Note: the PDK is modified. The flow below ran on IHP SG13G2 with a modified .lib file, in which the cells' delays, pin capacitances and power were randomly rescaled. The results are therefore not those of the original IHP SG13G2. The other PDK files (.lef, .gds, wire RC) are unchanged.

===== src/rtl/register_file_wrapper_if.sv =====
// Register file bus: decode-side read addresses, write-back port and read data.
interface register_file_wrapper_if #(
   parameter int WIDTH = 32,
   parameter int SIZE  = 5
);
   logic             reg_write_i;
   logic [SIZE-1:0]  write_register_i;
   logic [SIZE-1:0]  read_register_1_i;
   logic [SIZE-1:0]  read_register_2_i;
   logic [WIDTH-1:0] write_data_i;
   logic [WIDTH-1:0] read_data_1_o;
   logic [WIDTH-1:0] read_data_2_o;

   // Datapath side: presents addresses and write data, consumes read data.
   modport master (
      output reg_write_i, write_register_i, read_register_1_i, read_register_2_i, write_data_i,
      input  read_data_1_o, read_data_2_o
   );

   // Register file side.
   modport slave (
      input  reg_write_i, write_register_i, read_register_1_i, read_register_2_i, write_data_i,
      output read_data_1_o, read_data_2_o
   );
endinterface


===== src/rtl/register_file_wrapper.sv =====
// Two-read / one-write register file built from a write decoder, per-register
// enabled flops and two combinational read muxes. R0 has no storage and reads 0.

// One storage register: loads d when en is high, cleared asynchronously.
module register_file_cell #(
   parameter int WIDTH = 32
) (
   input  logic             clk,
   input  logic             reset,
   input  logic             en,
   input  logic [WIDTH-1:0] d,
   output logic [WIDTH-1:0] q
);
   // Enabled flop with asynchronous clear.
   always_ff @(posedge clk or posedge reset) begin
      if (reset)   q <= '0;
      else if (en) q <= d;
   end
endmodule

module register_file_wrapper #(
   parameter int WIDTH = 32,
   parameter int SIZE  = 5
) (
   input  logic                   clk,
   input  logic                   reset,
   register_file_wrapper_if.slave bus
);
   localparam int NUM_REGS = 1 << SIZE;

   // Decode starts at index 1: R0 never gets an enable, so writes to it vanish.
   logic [NUM_REGS-1:1] wr_en;
   logic [WIDTH-1:0]    regs [NUM_REGS];

   assign regs[0] = '0;

   genvar i;
   generate
      for (i = 1; i < NUM_REGS; i++) begin : g_reg
         assign wr_en[i] = bus.reg_write_i && (bus.write_register_i == SIZE'(i));

         register_file_cell #(.WIDTH(WIDTH)) u_cell (
            .clk   (clk),
            .reset (reset),
            .en    (wr_en[i]),
            .d     (bus.write_data_i),
            .q     (regs[i])
         );
      end
   endgenerate

   // Read ports are pure muxes; no bypass, so a same-cycle write shows after the edge.
   assign bus.read_data_1_o = regs[bus.read_register_1_i];
   assign bus.read_data_2_o = regs[bus.read_register_2_i];
endmodule


===== src/flat_wrapper.sv =====
// flat-port wrapper written by rule: the top's interface ports become plain ports
module register_file_wrapper_flat 
#(
   parameter int WIDTH = 32,
   parameter int SIZE  = 5
)
  (clk, reset, bus_reg_write_i, bus_write_register_i, bus_read_register_1_i, bus_read_register_2_i, bus_write_data_i, bus_read_data_1_o, bus_read_data_2_o);
  register_file_wrapper_if #(.WIDTH(WIDTH), .SIZE(SIZE)) bus_i ();
  input  logic clk;
  input  logic reset;
  input wire logic [$bits(bus_i.reg_write_i)-1:0] bus_reg_write_i;
  input wire logic [$bits(bus_i.write_register_i)-1:0] bus_write_register_i;
  input wire logic [$bits(bus_i.read_register_1_i)-1:0] bus_read_register_1_i;
  input wire logic [$bits(bus_i.read_register_2_i)-1:0] bus_read_register_2_i;
  input wire logic [$bits(bus_i.write_data_i)-1:0] bus_write_data_i;
  output wire logic [$bits(bus_i.read_data_1_o)-1:0] bus_read_data_1_o;
  output wire logic [$bits(bus_i.read_data_2_o)-1:0] bus_read_data_2_o;
  assign bus_i.reg_write_i = bus_reg_write_i;
  assign bus_i.write_register_i = bus_write_register_i;
  assign bus_i.read_register_1_i = bus_read_register_1_i;
  assign bus_i.read_register_2_i = bus_read_register_2_i;
  assign bus_i.write_data_i = bus_write_data_i;
  assign bus_read_data_1_o = bus_i.read_data_1_o;
  assign bus_read_data_2_o = bus_i.read_data_2_o;
  register_file_wrapper #(.WIDTH(WIDTH), .SIZE(SIZE)) u_core (.clk(clk), .reset(reset), .bus(bus_i));
endmodule

===== config.mk =====
export PLATFORM = ihp-sg13g2
export DESIGN_NAME = register_file_wrapper_flat
export DESIGN_NICKNAME = d
export VERILOG_FILES = /design/src/rtl/register_file_wrapper_if.sv /design/src/rtl/register_file_wrapper.sv /design/src/flat_wrapper.sv
export SDC_FILE = /design/constraint.sdc
export NUM_CORES = 2
export LEC_CHECK = 0
export BUFFER_PORTS_ARGS = -buffer_cell sg13g2_buf_2
export CAP_MARGIN = 10
export CORE_ASPECT_RATIO = 1.75
export CORE_UTILIZATION = 30
export CTS_BUF_LIST = sg13g2_buf_8
export CTS_CLUSTER_SIZE = 4
export DETAILED_ROUTE_END_ITERATION = 12
export GPL_TIMING_DRIVEN = 0
export HOLD_SLACK_MARGIN = 0.15
export LIB_FILES = /design/modified/sg13g2_stdcell_typ_1p20V_25C.lib
export SETUP_SLACK_MARGIN = 0.05
export SLEW_MARGIN = 5
export SYNTH_ARGS = -nofsm -noshare
export SYNTH_HDL_FRONTEND = slang
export SYNTH_SLANG_ARGS = --single-unit

===== constraint.sdc =====
create_clock -name clk -period 30.7 [get_ports clk]
set_input_delay 6.14 -clock clk [delete_from_list [all_inputs] [get_ports clk]]
set_output_delay 6.14 -clock clk [all_outputs]
set_load 0.02 [all_outputs]

===== ihp-sg13g2_excerpts/config.mk =====
# Some lines of ihp-sg13g2/config.mk
# The design's config.mk overrides what is set with ?=.
export DONT_USE_CELLS += \
sg13g2_lgcp_1 \
sg13g2_sighold \
sg13g2_slgcp_1 \
sg13g2_dfrbp_2
export CORE_MARGIN ?= 17.5
export PLACE_DENSITY ?= 0.65
export MIN_ROUTING_LAYER    ?= Metal2
export MAX_ROUTING_LAYER    ?= Metal5

===== ihp-sg13g2_excerpts/tech.lef =====
# Some lines of ihp-sg13g2/lef/sg13g2_tech.lef
LAYER Metal2
  TYPE ROUTING ;
  DIRECTION VERTICAL ;
  PITCH 0.48 ;
  WIDTH 0.20 ;
END Metal2
LAYER Metal3
  TYPE ROUTING ;
  DIRECTION HORIZONTAL ;
  PITCH 0.42 ;
  WIDTH 0.20 ;
END Metal3
LAYER Metal4
  TYPE ROUTING ;
  DIRECTION VERTICAL ;
  PITCH 0.48 ;
  WIDTH 0.20 ;
END Metal4
LAYER Metal5
  TYPE ROUTING ;
  DIRECTION HORIZONTAL ;
  PITCH 0.42 ;
  WIDTH 0.20 ;
END Metal5
# Some lines of ihp-sg13g2/lef/sg13g2_stdcell.lef
SITE CoreSite
  CLASS CORE ;
  SIZE 0.48 BY 3.78 ;
END CoreSite

===== ihp-sg13g2_excerpts/setRC.tcl =====
# Some lines of ihp-sg13g2/setRC.tcl
# kohm/um and pF/um, for estimates until the routed wires are extracted.
set_layer_rc -layer Metal2 -resistance 2.53519E-03 -capacitance 1.69121E-04
set_layer_rc -layer Metal3 -resistance 1.54329E-03 -capacitance 1.82832E-04
set_layer_rc -layer Metal4 -resistance 6.31424E-04 -capacitance 1.66454E-04
set_layer_rc -layer Metal5 -resistance 6.84051E-04 -capacitance 8.57431E-05
set_wire_rc -signal -resistance 2.07259E-03 -capacitance 1.73072E-04
set_wire_rc -clock -resistance 2.48603E-03 -capacitance 1.44812E-04

===== ihp-sg13g2_excerpts/modified/cells.lib =====
/* Modified .lib (not the original IHP SG13G2 values) */
/* An excerpt, not the whole library; the values are the modified ones that the flow read. Cells:
   for some kinds of gate, the type with the most instances after synthesis. Some cells of the worst
   setup path after layout are included. Delay tables are given for some arcs of that path, cut to
   the rows and columns near its slews and loads. Where several tables fit an arc's edges, the
   slowest sets its delay; tables that set no delay on this path are left out. Further tables are
   examples, with their first few index points only. Everything else is left out. */
/* /design/modified/sg13g2_stdcell_typ_1p20V_25C.lib (modified) */
library (sg13g2_stdcell_typ_1p20V_25C) {
  delay_model : table_lookup;
  capacitive_load_unit (1,pf);
  leakage_power_unit : "1pW";
  time_unit : "1ns";
  voltage_unit : "1V";
  nom_voltage : 1.2;
  power_lut_template (POWER_7x7ds1) {
    variable_1 : input_transition_time;
    variable_2 : total_output_net_capacitance;
  }
  lu_table_template (TIMING_DELAY_7x7ds1) {
    variable_1 : input_net_transition;
    variable_2 : total_output_net_capacitance;
  }
  power_lut_template (passive_POWER_7x1ds1) {
    variable_1 : input_transition_time;
  }
  cell (sg13g2_a221oi_1) {
    area : 14.5152;
    pin (Y) {
      direction : "output";
      function : "!((A1*A2)+(B1*B2)+C1)";
      max_capacitance : 0.3;
      timing () {
        related_pin : "B2";
        timing_sense : negative_unate;
        timing_type : combinational;
        when : "(A1 * !A2 * B1 * !C1)";
        cell_rise (TIMING_DELAY_7x7ds1) {
          index_1 ("0.174, 0.3294");
          index_2 ("0.001, 0.0234, 0.039, 0.0648");
          values ( \
            "0.14804, 0.342481, 0.471968, 0.685283", \
            "0.178655, 0.39103, 0.522894, 0.737015" \
          );
        }
      }
    }
    pin (A1) {
      direction : "input";
      capacitance : 0.00385652;
    }
    pin (A2) {
      direction : "input";
      capacitance : 0.00390321;
    }
    pin (B1) {
      direction : "input";
      capacitance : 0.00380189;
    }
    pin (B2) {
      direction : "input";
      capacitance : 0.00392677;
    }
    pin (C1) {
      direction : "input";
      capacitance : 0.00371267;
    }
  }
  cell (sg13g2_a22oi_1) {
    area : 10.8486;
    cell_leakage_power : 170.804;
    pin (Y) {
      direction : "output";
      function : "!((A1*A2)+(B1*B2))";
      max_capacitance : 0.3;
    }
    pin (A1) {
      direction : "input";
      capacitance : 0.00403469;
    }
    pin (A2) {
      direction : "input";
      capacitance : 0.0040244;
    }
    pin (B1) {
      direction : "input";
      capacitance : 0.00394923;
    }
    pin (B2) {
      direction : "input";
      capacitance : 0.00392001;
    }
  }
  cell (sg13g2_and2_1) {
    area : 9.072;
    cell_leakage_power : 149.995;
    pin (X) {
      direction : "output";
      function : "(A*B)";
      max_capacitance : 0.3;
      timing () {
        related_pin : "A";
        timing_sense : positive_unate;
        timing_type : combinational;
        cell_rise (TIMING_DELAY_7x7ds1) {
          index_1 ("0.0186, 0.0966, 0.174");
          index_2 ("0.001, 0.0234");
          values ( \
            "0.0841978, 0.171554", \
            "0.125079, 0.213671", \
            "0.151906, 0.241548" \
          );
        }
      }
    }
    pin (A) {
      direction : "input";
      capacitance : 0.00335618;
    }
    pin (B) {
      direction : "input";
      capacitance : 0.00334768;
    }
  }
  cell (sg13g2_buf_1) {
    area : 7.2576;
    pin (X) {
      direction : "output";
      function : "A";
      max_capacitance : 0.3;
      timing () {
        related_pin : "A";
        timing_sense : positive_unate;
        timing_type : combinational;
        cell_rise (TIMING_DELAY_7x7ds1) {
          index_1 ("0.0186, 0.0966, 0.174");
          index_2 ("0.039, 0.0648, 0.108, 0.18, 0.3");
          values ( \
            "0.209736, 0.304681, 0.463279, 0.727608, 1.16776", \
            "0.254595, 0.349391, 0.508232, 0.772432, 1.21301", \
            "0.282933, 0.377888, 0.536517, 0.801117, 1.24115" \
          );
        }
      }
    }
    pin (A) {
      direction : "input";
      capacitance : 0.00224076;
    }
  }
  cell (sg13g2_buf_2) {
    area : 9.072;
    pin (X) {
      direction : "output";
      function : "A";
      max_capacitance : 0.6;
      timing () {
        related_pin : "A";
        timing_sense : positive_unate;
        timing_type : combinational;
        cell_rise (TIMING_DELAY_7x7ds1) {
          index_1 ("0.3294, 0.6408");
          index_2 ("0.001, 0.0468");
          values ( \
            "0.201685, 0.303226", \
            "0.265237, 0.379829" \
          );
        }
      }
    }
    pin (A) {
      direction : "input";
      capacitance : 0.00259307;
    }
  }
  cell (sg13g2_buf_8) {
    area : 23.5872;
    cell_leakage_power : 775.813;
    pin (X) {
      direction : "output";
      function : "A";
      max_capacitance : 2.4;
      timing () {
        related_pin : "A";
        timing_sense : positive_unate;
        timing_type : combinational;
        cell_rise (TIMING_DELAY_7x7ds1) {
          index_1 ("0.0186, 0.0966, 0.174, 0.3294, 0.6408, 1.263");
          index_2 ("0.001, 0.1872, 0.312");
          values ( \
            "0.0737489, 0.169899, 0.227803", \
            "0.123656, 0.221357, 0.279065", \
            "0.156124, 0.256418, 0.314002", \
            "0.203074, 0.309259, 0.366377", \
            "0.267807, 0.386606, 0.442795", \
            "0.355752, 0.497821, 0.553285" \
          );
        }
      }
      internal_power () {
        related_pin : "A";
        rise_power (POWER_7x7ds1) {
          index_1 ("0.0186, 0.0966, 0.174");
          index_2 ("0.001, 0.1872, 0.312");
          values ( \
            "0.0380132, 0.0423607, 0.0425806", \
            "0.0372644, 0.0402727, 0.0413129", \
            "0.0377323, 0.0396431, 0.0398806" \
          );
        }
      }
    }
    pin (A) {
      direction : "input";
      capacitance : 0.00848012;
    }
  }
  cell (sg13g2_dfrbpq_1) {
    area : 48.9888;
    cell_leakage_power : 699.407;
    pin (Q) {
      direction : "output";
      function : "IQ";
      max_capacitance : 0.3;
      timing () {
        related_pin : "CLK";
        timing_sense : non_unate;
        timing_type : rising_edge;
        cell_rise (TIMING_DELAY_7x7ds1) {
          index_1 ("0.0186, 0.0966");
          index_2 ("0.001, 0.0234, 0.039");
          values ( \
            "0.129739, 0.183891, 0.219844", \
            "0.160923, 0.215553, 0.251601" \
          );
        }
      }
    }
    pin (CLK) {
      direction : "input";
      capacitance : 0.00288047;
      internal_power () {
        rise_power (passive_POWER_7x1ds1) {
          index_1 ("0.0186, 0.0966");
          values ( \
            "0.0107154, 0.0103407" \
          );
        }
      }
    }
    pin (D) {
      direction : "input";
      capacitance : 0.0014764;
    }
    pin (RESET_B) {
      direction : "input";
      capacitance : 0.00529013;
    }
    ff (IQ,IQN) {
      clear : "RESET_B'";
      clocked_on : "CLK";
      next_state : "D";
    }
  }
  cell (sg13g2_inv_1) {
    area : 5.4432;
    cell_leakage_power : 45.9923;
    pin (Y) {
      direction : "output";
      function : "!(A)";
      max_capacitance : 0.3;
      timing () {
        related_pin : "A";
        timing_sense : negative_unate;
        timing_type : combinational;
        cell_rise (TIMING_DELAY_7x7ds1) {
          index_1 ("0.0186, 0.0966");
          index_2 ("0.001, 0.0234, 0.039");
          values ( \
            "0.0265285, 0.109517, 0.165297", \
            "0.0513851, 0.164319, 0.222321" \
          );
        }
      }
    }
    pin (A) {
      direction : "input";
      capacitance : 0.00275275;
    }
  }
  cell (sg13g2_mux2_1) {
    area : 18.144;
    cell_leakage_power : 184.754;
    pin (X) {
      direction : "output";
      function : "(!S*A0)+(S*A1)";
      max_capacitance : 0.3;
      timing () {
        related_pin : "A0";
        timing_sense : positive_unate;
        timing_type : combinational;
        cell_rise (TIMING_DELAY_7x7ds1) {
          index_1 ("0.0186, 0.0966, 0.174");
          index_2 ("0.001, 0.0234, 0.039");
          values ( \
            "0.0785401, 0.148746, 0.192875", \
            "0.113845, 0.184382, 0.228606", \
            "0.13787, 0.209294, 0.253661" \
          );
        }
      }
      internal_power () {
        related_pin : "S";
        rise_power (POWER_7x7ds1) {
          index_1 ("0.0186, 0.0966, 0.174");
          index_2 ("0.001, 0.0234");
          values ( \
            "0.0087137, 0.00907908", \
            "0.00862601, 0.00897286", \
            "0.00859606, 0.00887494" \
          );
        }
      }
    }
    pin (A0) {
      direction : "input";
      capacitance : 0.00342008;
    }
    pin (A1) {
      direction : "input";
      capacitance : 0.00354807;
    }
    pin (S) {
      direction : "input";
      capacitance : 0.00621188;
    }
  }
  cell (sg13g2_nand2_1) {
    area : 7.2576;
    cell_leakage_power : 84.4954;
    pin (Y) {
      direction : "output";
      function : "!(A*B)";
      max_capacitance : 0.3;
      timing () {
        related_pin : "A";
        timing_sense : negative_unate;
        timing_type : combinational;
        cell_rise (TIMING_DELAY_7x7ds1) {
          index_1 ("0.0186, 0.0966, 0.174");
          index_2 ("0.001, 0.0234");
          values ( \
            "0.016357, 0.0625394", \
            "0.031468, 0.0932494", \
            "0.0390091, 0.117582" \
          );
        }
      }
    }
    pin (A) {
      direction : "input";
      capacitance : 0.00279935;
    }
    pin (B) {
      direction : "input";
      capacitance : 0.00288878;
    }
  }
  cell (sg13g2_nor2_1) {
    area : 7.2576;
    cell_leakage_power : 116.922;
    pin (Y) {
      direction : "output";
      function : "!(A+B)";
      max_capacitance : 0.3;
    }
    pin (A) {
      direction : "input";
      capacitance : 0.00419614;
    }
    pin (B) {
      direction : "input";
      capacitance : 0.0040283;
    }
  }
  cell (sg13g2_nor2b_2) {
    area : 12.7008;
    pin (Y) {
      direction : "output";
      function : "!(A+!B_N)";
      max_capacitance : 0.6;
      timing () {
        related_pin : "A";
        timing_sense : negative_unate;
        timing_type : combinational;
        cell_fall (TIMING_DELAY_7x7ds1) {
          index_1 ("0.3294, 0.6408, 1.263");
          index_2 ("0.0468, 0.078, 0.1296");
          values ( \
            "0.165307, 0.211261, 0.274309", \
            "0.225784, 0.28847, 0.370753", \
            "0.309515, 0.398948, 0.512373" \
          );
        }
      }
    }
    pin (A) {
      direction : "input";
      capacitance : 0.00782688;
    }
    pin (B_N) {
      direction : "input";
      capacitance : 0.00369905;
    }
  }
  cell (sg13g2_o21ai_1) {
    area : 9.072;
    cell_leakage_power : 160.833;
    pin (Y) {
      direction : "output";
      function : "!((A1+A2)*B1)";
      max_capacitance : 0.3;
      timing () {
        related_pin : "A1";
        timing_sense : negative_unate;
        timing_type : combinational;
        cell_rise (TIMING_DELAY_7x7ds1) {
          index_1 ("0.0186, 0.0966, 0.174");
          index_2 ("0.001, 0.0234, 0.039");
          values ( \
            "0.070852, 0.237045, 0.350843", \
            "0.101069, 0.271394, 0.385492", \
            "0.120717, 0.300791, 0.415307" \
          );
        }
      }
    }
    pin (A1) {
      direction : "input";
      capacitance : 0.00354013;
    }
    pin (A2) {
      direction : "input";
      capacitance : 0.00350763;
    }
    pin (B1) {
      direction : "input";
      capacitance : 0.00337011;
    }
  }
  cell (sg13g2_or2_1) {
    area : 9.072;
    cell_leakage_power : 99.9586;
    pin (X) {
      direction : "output";
      function : "(A+B)";
      max_capacitance : 0.3;
      timing () {
        related_pin : "A";
        timing_sense : positive_unate;
        timing_type : combinational;
        cell_rise (TIMING_DELAY_7x7ds1) {
          index_1 ("0.0186, 0.0966");
          index_2 ("0.001, 0.0234, 0.039");
          values ( \
            "0.0563667, 0.122341, 0.165774", \
            "0.0935304, 0.160028, 0.203514" \
          );
        }
      }
    }
    pin (A) {
      direction : "input";
      capacitance : 0.00232062;
    }
    pin (B) {
      direction : "input";
      capacitance : 0.00215929;
    }
  }
}

(results with the modified .lib)
# Yosys cells after proc, flatten, opt, wreduce, memory -nomap -nowiden
# Cells that the tools add are included.
totals:
  inputBits: 50
  output_inout_bits: 64
  elab_cells: 103
  ff_bits: 992
op_classes:
  n_reduce_logical: 31
  eq_ne: 31
  mux: 6
  magnitude_cmp: 2
  n_bitwise: 2
ops:
  columns: ["op", "count"]
  rows:
  - ["32-bit binary-select mux with 5-bit select", 2]
  - ["32-bit two-way mux", 4]
  - ["5-bit == test, second input constant", 16]
  - ["5-bit by 4-bit == test with 1-bit output, second input constant", 8]
  - ["1-bit logical AND", 31]
  - ["5-bit by 3-bit == test with 1-bit output, second input constant", 4]
  - ["6-bit greater-or-equal comparator, second input constant", 2]
  - ["5-bit inverter with 6-bit output", 2]
  - ["5-bit by 2-bit == test with 1-bit output, second input constant", 2]
  - ["5-bit by 1-bit == test with 1-bit output, second input constant", 1]

# Longest topological paths before layout
logic_depth:
  ltp_word: 4
  depth_mapped: 9
  mapped_depth_nobuf: 5

# Cells and area by module
# From an unflattened synthesis, not the netlist that was laid out.
hier_totals:
  hier_cells: 3497
  hier_area_um2: 102188.6
modules_own_cells:
  columns: ["mod", "cells_per_inst", "area_per_inst_um2", "n_inst", "seq_area_each_um2"]
  rows:
  - ["register_file_cell", 69, 2338.8, 31, 1567.6]
  - ["register_file_wrapper", 1358, 29687.0, 1, 0.0]

# Worst setup path after synthesis
# Ideal clock, no wire load.
synth_path:
  kind: "input -> output"
  startpoint: "input port bus_read_register_2_i[0]"
  endpoint: "output port bus_read_data_2_o[7]"
  slack_ns: 17.381
  cell_stages: 8
  arrival_time_ns: 7.179
  t_required_ns: 24.560
  path_buffers: 4
  path_cell_list: "buf_4 > buf_16 > buf_16 > buf_8 > mux4_1 > mux4_1 > nand2_1 > nand2_1"
synth_between:
  elab_chain_len: 4
synth_rtl:
  columns: ["item", "line_no", "text"]
  rows:
  - ["from (decl)", "flat_wrapper.sv:14", "input wire logic [$bits(bus_i.read_register_2_i)-1:0] bus_read_register_2_i;"]
  - ["5-bit inverter with 6-bit output (not written as such)", "register_file_wrapper.sv:54", "assign bus.read_data_2_o = regs[bus.read_register_2_i];"]
  - ["32-bit binary-select mux with 5-bit select", "register_file_wrapper.sv:54", null]
  - ["32-bit two-way mux (not written as such) (2 in a row)", "register_file_wrapper.sv:54", null]
  - ["to (decl)", "flat_wrapper.sv:17", "output wire logic [$bits(bus_i.read_data_2_o)-1:0] bus_read_data_2_o;"]
# No other way between the ends. The select of a mux whose other input is x is not followed.

# Final worst setup path
layout_path:
  startpoint: "input port bus_read_register_1_i[1]"
  endpoint: "output port bus_read_data_1_o[31]"
layout_between:
  elab_chain_len: 4
layout_rtl:
  columns: ["item", "line_no", "text"]
  rows:
  - ["from (decl)", "flat_wrapper.sv:13", "input wire logic [$bits(bus_i.read_register_1_i)-1:0] bus_read_register_1_i;"]
  - ["5-bit inverter with 6-bit output (not written as such)", "register_file_wrapper.sv:53", "assign bus.read_data_1_o = regs[bus.read_register_1_i];"]
  - ["32-bit binary-select mux with 5-bit select", "register_file_wrapper.sv:53", null]
  - ["32-bit two-way mux (not written as such) (2 in a row)", "register_file_wrapper.sv:53", null]
  - ["to (decl)", "flat_wrapper.sv:16", "output wire logic [$bits(bus_i.read_data_1_o)-1:0] bus_read_data_1_o;"]
# No other way between the ends. The select of a mux whose other input is x is not followed.

# The excerpt's cells in the synthesized netlist
synth_cells_by_type:
  columns: ["cell", "count", "area_um2"]
  rows:
  - ["mux2_1", 1146, 20793.0]
  - ["dfrbpq_1", 992, 48596.9]
  - ["buf_8", 167, 3939.1]
  - ["buf_1", 136, 987.0]
  - ["nand2_1", 94, 682.2]
  - ["a22oi_1", 79, 857.0]
  - ["buf_2", 51, 462.7]
  - ["o21ai_1", 38, 344.7]
  - ["a221oi_1", 36, 522.5]
  - ["nor2_1", 25, 181.4]
  - ["inv_1", 21, 114.3]
  - ["and2_1", 15, 136.1]
  - ["or2_1", 10, 90.7]
  - ["nor2b_2", 5, 63.5]
  - ["other types (13)", 698, 22371.6]
  - ["all cells", 3513, 100142.8]

# Worst setup path after layout, arc by arc
# Loads are pin plus wire capacitance. Wire resistance can move a delay away from a plain table lookup.
layout_path_start:
  kind: "input -> output"
  input_arrival_ns: 6.1400
layout_path_arcs:
  columns: ["cell", "pins", "edge_in_out", "wire_delay_in_ns", "input_transition_ns", "fanout", "load_pF", "cell_delay_ns"]
  rows:
  - ["buf_8", "A -> X", "rise -> rise", 0.0002, 0.0004, 5, 0.0694, 0.0948]
  - ["buf_8", "A -> X", "rise -> rise", 0.0043, 0.0608, 2, 0.0186, 0.1098]
  - ["buf_1", "A -> X", "rise -> rise", 0.0001, 0.0323, 8, 0.0934, 0.4157]
  - ["buf_8", "A -> X", "rise -> rise", 0.0022, 0.5048, 3, 0.0450, 0.2660]
  - ["buf_1", "A -> X", "rise -> rise", 0.0003, 0.0707, 8, 0.1826, 0.7641]
  - ["buf_8", "A -> X", "rise -> rise", 0.0025, 0.9778, 3, 0.0929, 0.3791]
  - ["buf_1", "A -> X", "rise -> rise", 0.0016, 0.1127, 8, 0.1123, 0.5270]
  - ["buf_8", "A -> X", "rise -> rise", 0.0054, 0.6052, 3, 0.0869, 0.3109]
  - ["buf_1", "A -> X", "rise -> rise", 0.0010, 0.0973, 8, 0.1818, 0.7731]
  - ["nor2b_2", "A -> Y", "rise -> fall", 0.0030, 0.9744, 5, 0.0977, 0.3843]
  - ["a221oi_1", "B2 -> Y", "fall -> rise", 0.0023, 0.2833, 1, 0.0300, 0.4318]
  - ["buf_2", "A -> X", "rise -> rise", 0.0013, 0.4085, 1, 0.0258, 0.2742]
layout_capture:
  arrival_time_ns: 10.8960
  t_required_ns: 24.5600
  slack_ns: 13.6640

(results with the modified .lib)
==> impl_metrics.yaml <==
drt:
  wire_per_inst_um: 85.2
  post_drt_via_cell_ratio: 9.42
  wl_metal2_mm: 167
  firstDrtPassIters: 8
  final_antenna_net_count: 0
  routed-via-count: 41900
  drt-initial-drc-count: 5879
  wirelength_mm: 378
  route.metal4.wl_mm: 70.8
  drc_errors_left: 0
  detailroute.wirelength.metal3_mm: 139
worst_setup_path:
  end_kind: "primary output"
  reg2reg_slack_ps: 30280
  cp_top_family: "buffers and inverters"
  max_stage_delay_ps: 770
  critPathBufInv: 10
  setup.worst_path.start_class: "input pin"
  crit_slowest_cell: "sg13g2_buf_1"
  r2r_worst_path_depth: 1
  timing.rr.start: "u_core.g_reg[10].u_cell.q[10]"
  critPathMostFrequentCell: "sg13g2_buf_8"
  timing.setup.critical_path_class: "input pin to primary output"
  critical_path_depth: 12
  critical_path.cell_chain: "buf_8 -> buf_8 -> buf_1 -> buf_8 -> buf_1 -> buf_8 -> buf_1 -> buf_8 -> buf_1 -> nor2b_2 -> a221oi_1 -> buf_2"
  cp_data_required_time_ps: 24560
  critical_path.max_fanout: 8
  worst_ep_arrival_time_ps: 10900
  crit-reg2reg-capture: "u_core.g_reg[10].u_cell.q[10]"
grt:
  grt_first_pass_wirelength_mm: 480
  grt_usage_pct: 12.6
  antenna_found_initial: 13
  grt_pass1_vias: 39300
  grt_max_degree: 17
  total_overflow_reported_by_the_global_router: 0
hold_path:
  hold_path_end: "u_core.g_reg[16].u_cell.q[21]"
  holdPathStages: 1
  hold_path.class: "register to register"
  worstHoldStart: "u_core.g_reg[16].u_cell.q[21]"
final_layout:
  nFillCells: 20000
  area_delta_synth_final_pct: 12.4
  top_register: "u_core.g.u_cell.q"
  fin_util_pct: 33.9
  biggestRegsByFlops: "u_core.g.u_cell.q x992"
  post_route_cells_drive_above_1_share_pct: 16.5
  layout.nets: 4484
  largest_register_ffs: 992
  layout.cell_area.non_filler_sq_um: 113000
timing:
  fmax_mhz: 58.7
  fanout_violations: 1
  final_period_demand_of_the_worst_path_ps: 17040
  worst_slew_pin_slew_ps: 1460
  setup-violations-final: 0
  post-route-worst-setup-slack_ps: 13660
  final_hold_viol_count: 0
  max_slew_margin_vs_limit_pct: 41.6
  clock-skew-final_ps: 0
  setup-tns-final_ps: 0
  share_of_the_clock_period_used_by_the_worst_path_after_layout_pct: 55.5
  drv_slew: 0
  unrepaired_setup_endpoints_after_global_routing: "no"
  fin_worst_hold_slack_ps: 297
outcome:
  status: "complete, but fails checks"
  failed_checks: "max-fanout violations"
yosys:
  yosys_register_bits: 992
  postSynthNetCount: 3563
  netlist.area_leader.share_pct: 48.5
  yosys_most_used_dff: "sg13g2_dfrbpq_1"
  yosysSeqAreaShare_pct: 48.5
  synth.top_cells.by_area: "sg13g2_dfrbpq_1 49%, sg13g2_mux2_1 21%, sg13g2_mux4_1 19%"
  yosys_warnings: 1
  synth_cells: 3513
  syn-mean-instance-area_sq_um: 28.5
  post_synth_num_cell_types: 27
  mappedNetlistArea_sq_um: 100000
  synth_top_cell_by_area: "sg13g2_dfrbpq_1"
cts:
  cts-root-to-sink-buffers: 4
  tritoncts_num_sinks: 992
  tritoncts: "built"
  clockRootBuffer: "sg13g2_buf_8"
  cts-buffers-inserted: 329
  postCtsResizedCells: 0
  clk_pin_slew_worst_paths_ps: 30
  post-cts-setup-buffers: 0
  clock_latency_ps: 680
  cts-hold-fix-buffers: 0
  ctsHtreeMaxLevel: 6
pwr:
  comb_power_share_pct: 15.0
  sw_pwr_w: 0.000890
  power_frac_clock_pct: 32.0
  switching_share_pct: 21.8
  seq_power_share_pct: 53.0
  p_leak_nw: 16700
  power.internal_w: 0.00317
  irDropWorstVdd_mv: 0.508
  power_density_nw_per_um2: 36.2
placed_design:
  pre_cts_ws_ps: 13720
  dpl.hpwl_mm: 298
  place.gp.congestion: 0.538
  numPortBuffers: 65
  post_dp_cell_area_sq_um: 105000
floorplanning:
  die_height_um: 799
  taps: 0
  design.die.area_sq_um: 377000
  row_count: 201
  top_level_pins: 114
  die-width_um: 472
  core_area_sq_um: 332000
  starting_density_of_the_core_pct: 30.2
run:
  cap_viol_max_count: 0
## power by group through the flow
| stage | Clock [W] | Sequential (W) | Combinational, W |
|---|---|---|---|
| floorplan | 0 | 0.00228 | 0.000417 |
| global placement | 0 | 0.00239 | 0.000556 |
| detailed placement | 0 | 0.00217 | 0.000599 |
| CTS | 0.00126 | 0.00215 | 0.000604 |
| global route | 0.00133 | 0.00218 | 0.000638 |
| finish | 0.00130 | 0.00216 | 0.000610 |
## placed cells by master, fill, tap and decap left out, drive strengths merged, types with 24 or more instances in the layout
master	instances
dfrbpq	992
a22oi	79
nor2	25
mux4	509
mux2	1146
nand2	94
buf	1384
o21ai	38
nor2b	24
a221oi	36
## cell families after synthesis
family / count (synthesis) / share of synthesized area, %
muxes: 1655 / 40.1
DFF: 992 / 48.5
buffers and inverters: 478 / 7.63
and+or+nand+nor: 205 / 1.67
AOI/OAI and AO/OA: 183 / 2.04
## metrics by stage
stage	instances	power (W)
after floorplan	3513	0.00270
after global placement	3578	0.00294
after detailed placement	4103	0.00277
after CTS	4440	0.00402
after global routing	4442	0.00414
final	4442	0.00408
## cell type report
cell class	count	area [sq um]	share of cell area, %
Antenna cell	2	10.9	0.00967
Sequential cell	992	48600	43.2
Buffer	457	7530	6.69
Inverter	21	114	0.102
Clock buffer	337	7950	7.06
Timing Repair Buffer	590	4430	3.94
Multi-Input combinational cell	2043	43900	39.0
## per-layer routing
metal / global-route usage, % / share of wire [%] / up-vias
Metal2: 29.0 / 44 / 21500
Metal4: 6.44 / 19 / 162
Metal3: 16.5 / 37 / 3465
Metal5: 0.0793 / 0.44 / -
Metal1: - / - / 16800
## Yosys cell counts, types with 2 or more instances
cell type and n:
sg13g2_mux2_1 1146, sg13g2_dfrbpq_1 992, sg13g2_mux4_1 509, sg13g2_buf_8 167, sg13g2_buf_1 136, sg13g2_nand2_1 94, sg13g2_buf_4 82, sg13g2_a22oi_1 79
sg13g2_buf_2 51, sg13g2_o21ai_1 38, sg13g2_a221oi_1 36, sg13g2_nor2_1 25, sg13g2_buf_16 21, sg13g2_inv_1 21, sg13g2_nor2b_1 19, sg13g2_a21oi_1 18
sg13g2_and2_1 15, sg13g2_nand2b_1 15, sg13g2_a21o_1 12, sg13g2_nor3_1 12, sg13g2_or2_1 10, sg13g2_nand3_1 5, sg13g2_nor2b_2 5, sg13g2_nand4_1 2
## worst max path at each step
stage | start | endpoint | slack (ps)
after floorplan | reset | u_core.g_reg[10].u_cell.q[0] | 2720
after global placement | reset | u_core.g_reg[26].u_cell.q[0] | -6740
after detailed placement | bus_read_register_1_i[1] | bus_read_data_1_o[31] | 13720
after CTS | bus_read_register_1_i[1] | bus_read_data_1_o[31] | 13720
after global routing | bus_read_register_1_i[1] | bus_read_data_1_o[31] | 13550
final | bus_read_register_1_i[1] | bus_read_data_1_o[31] | 13660
Power figures use the tool's default switching activity.
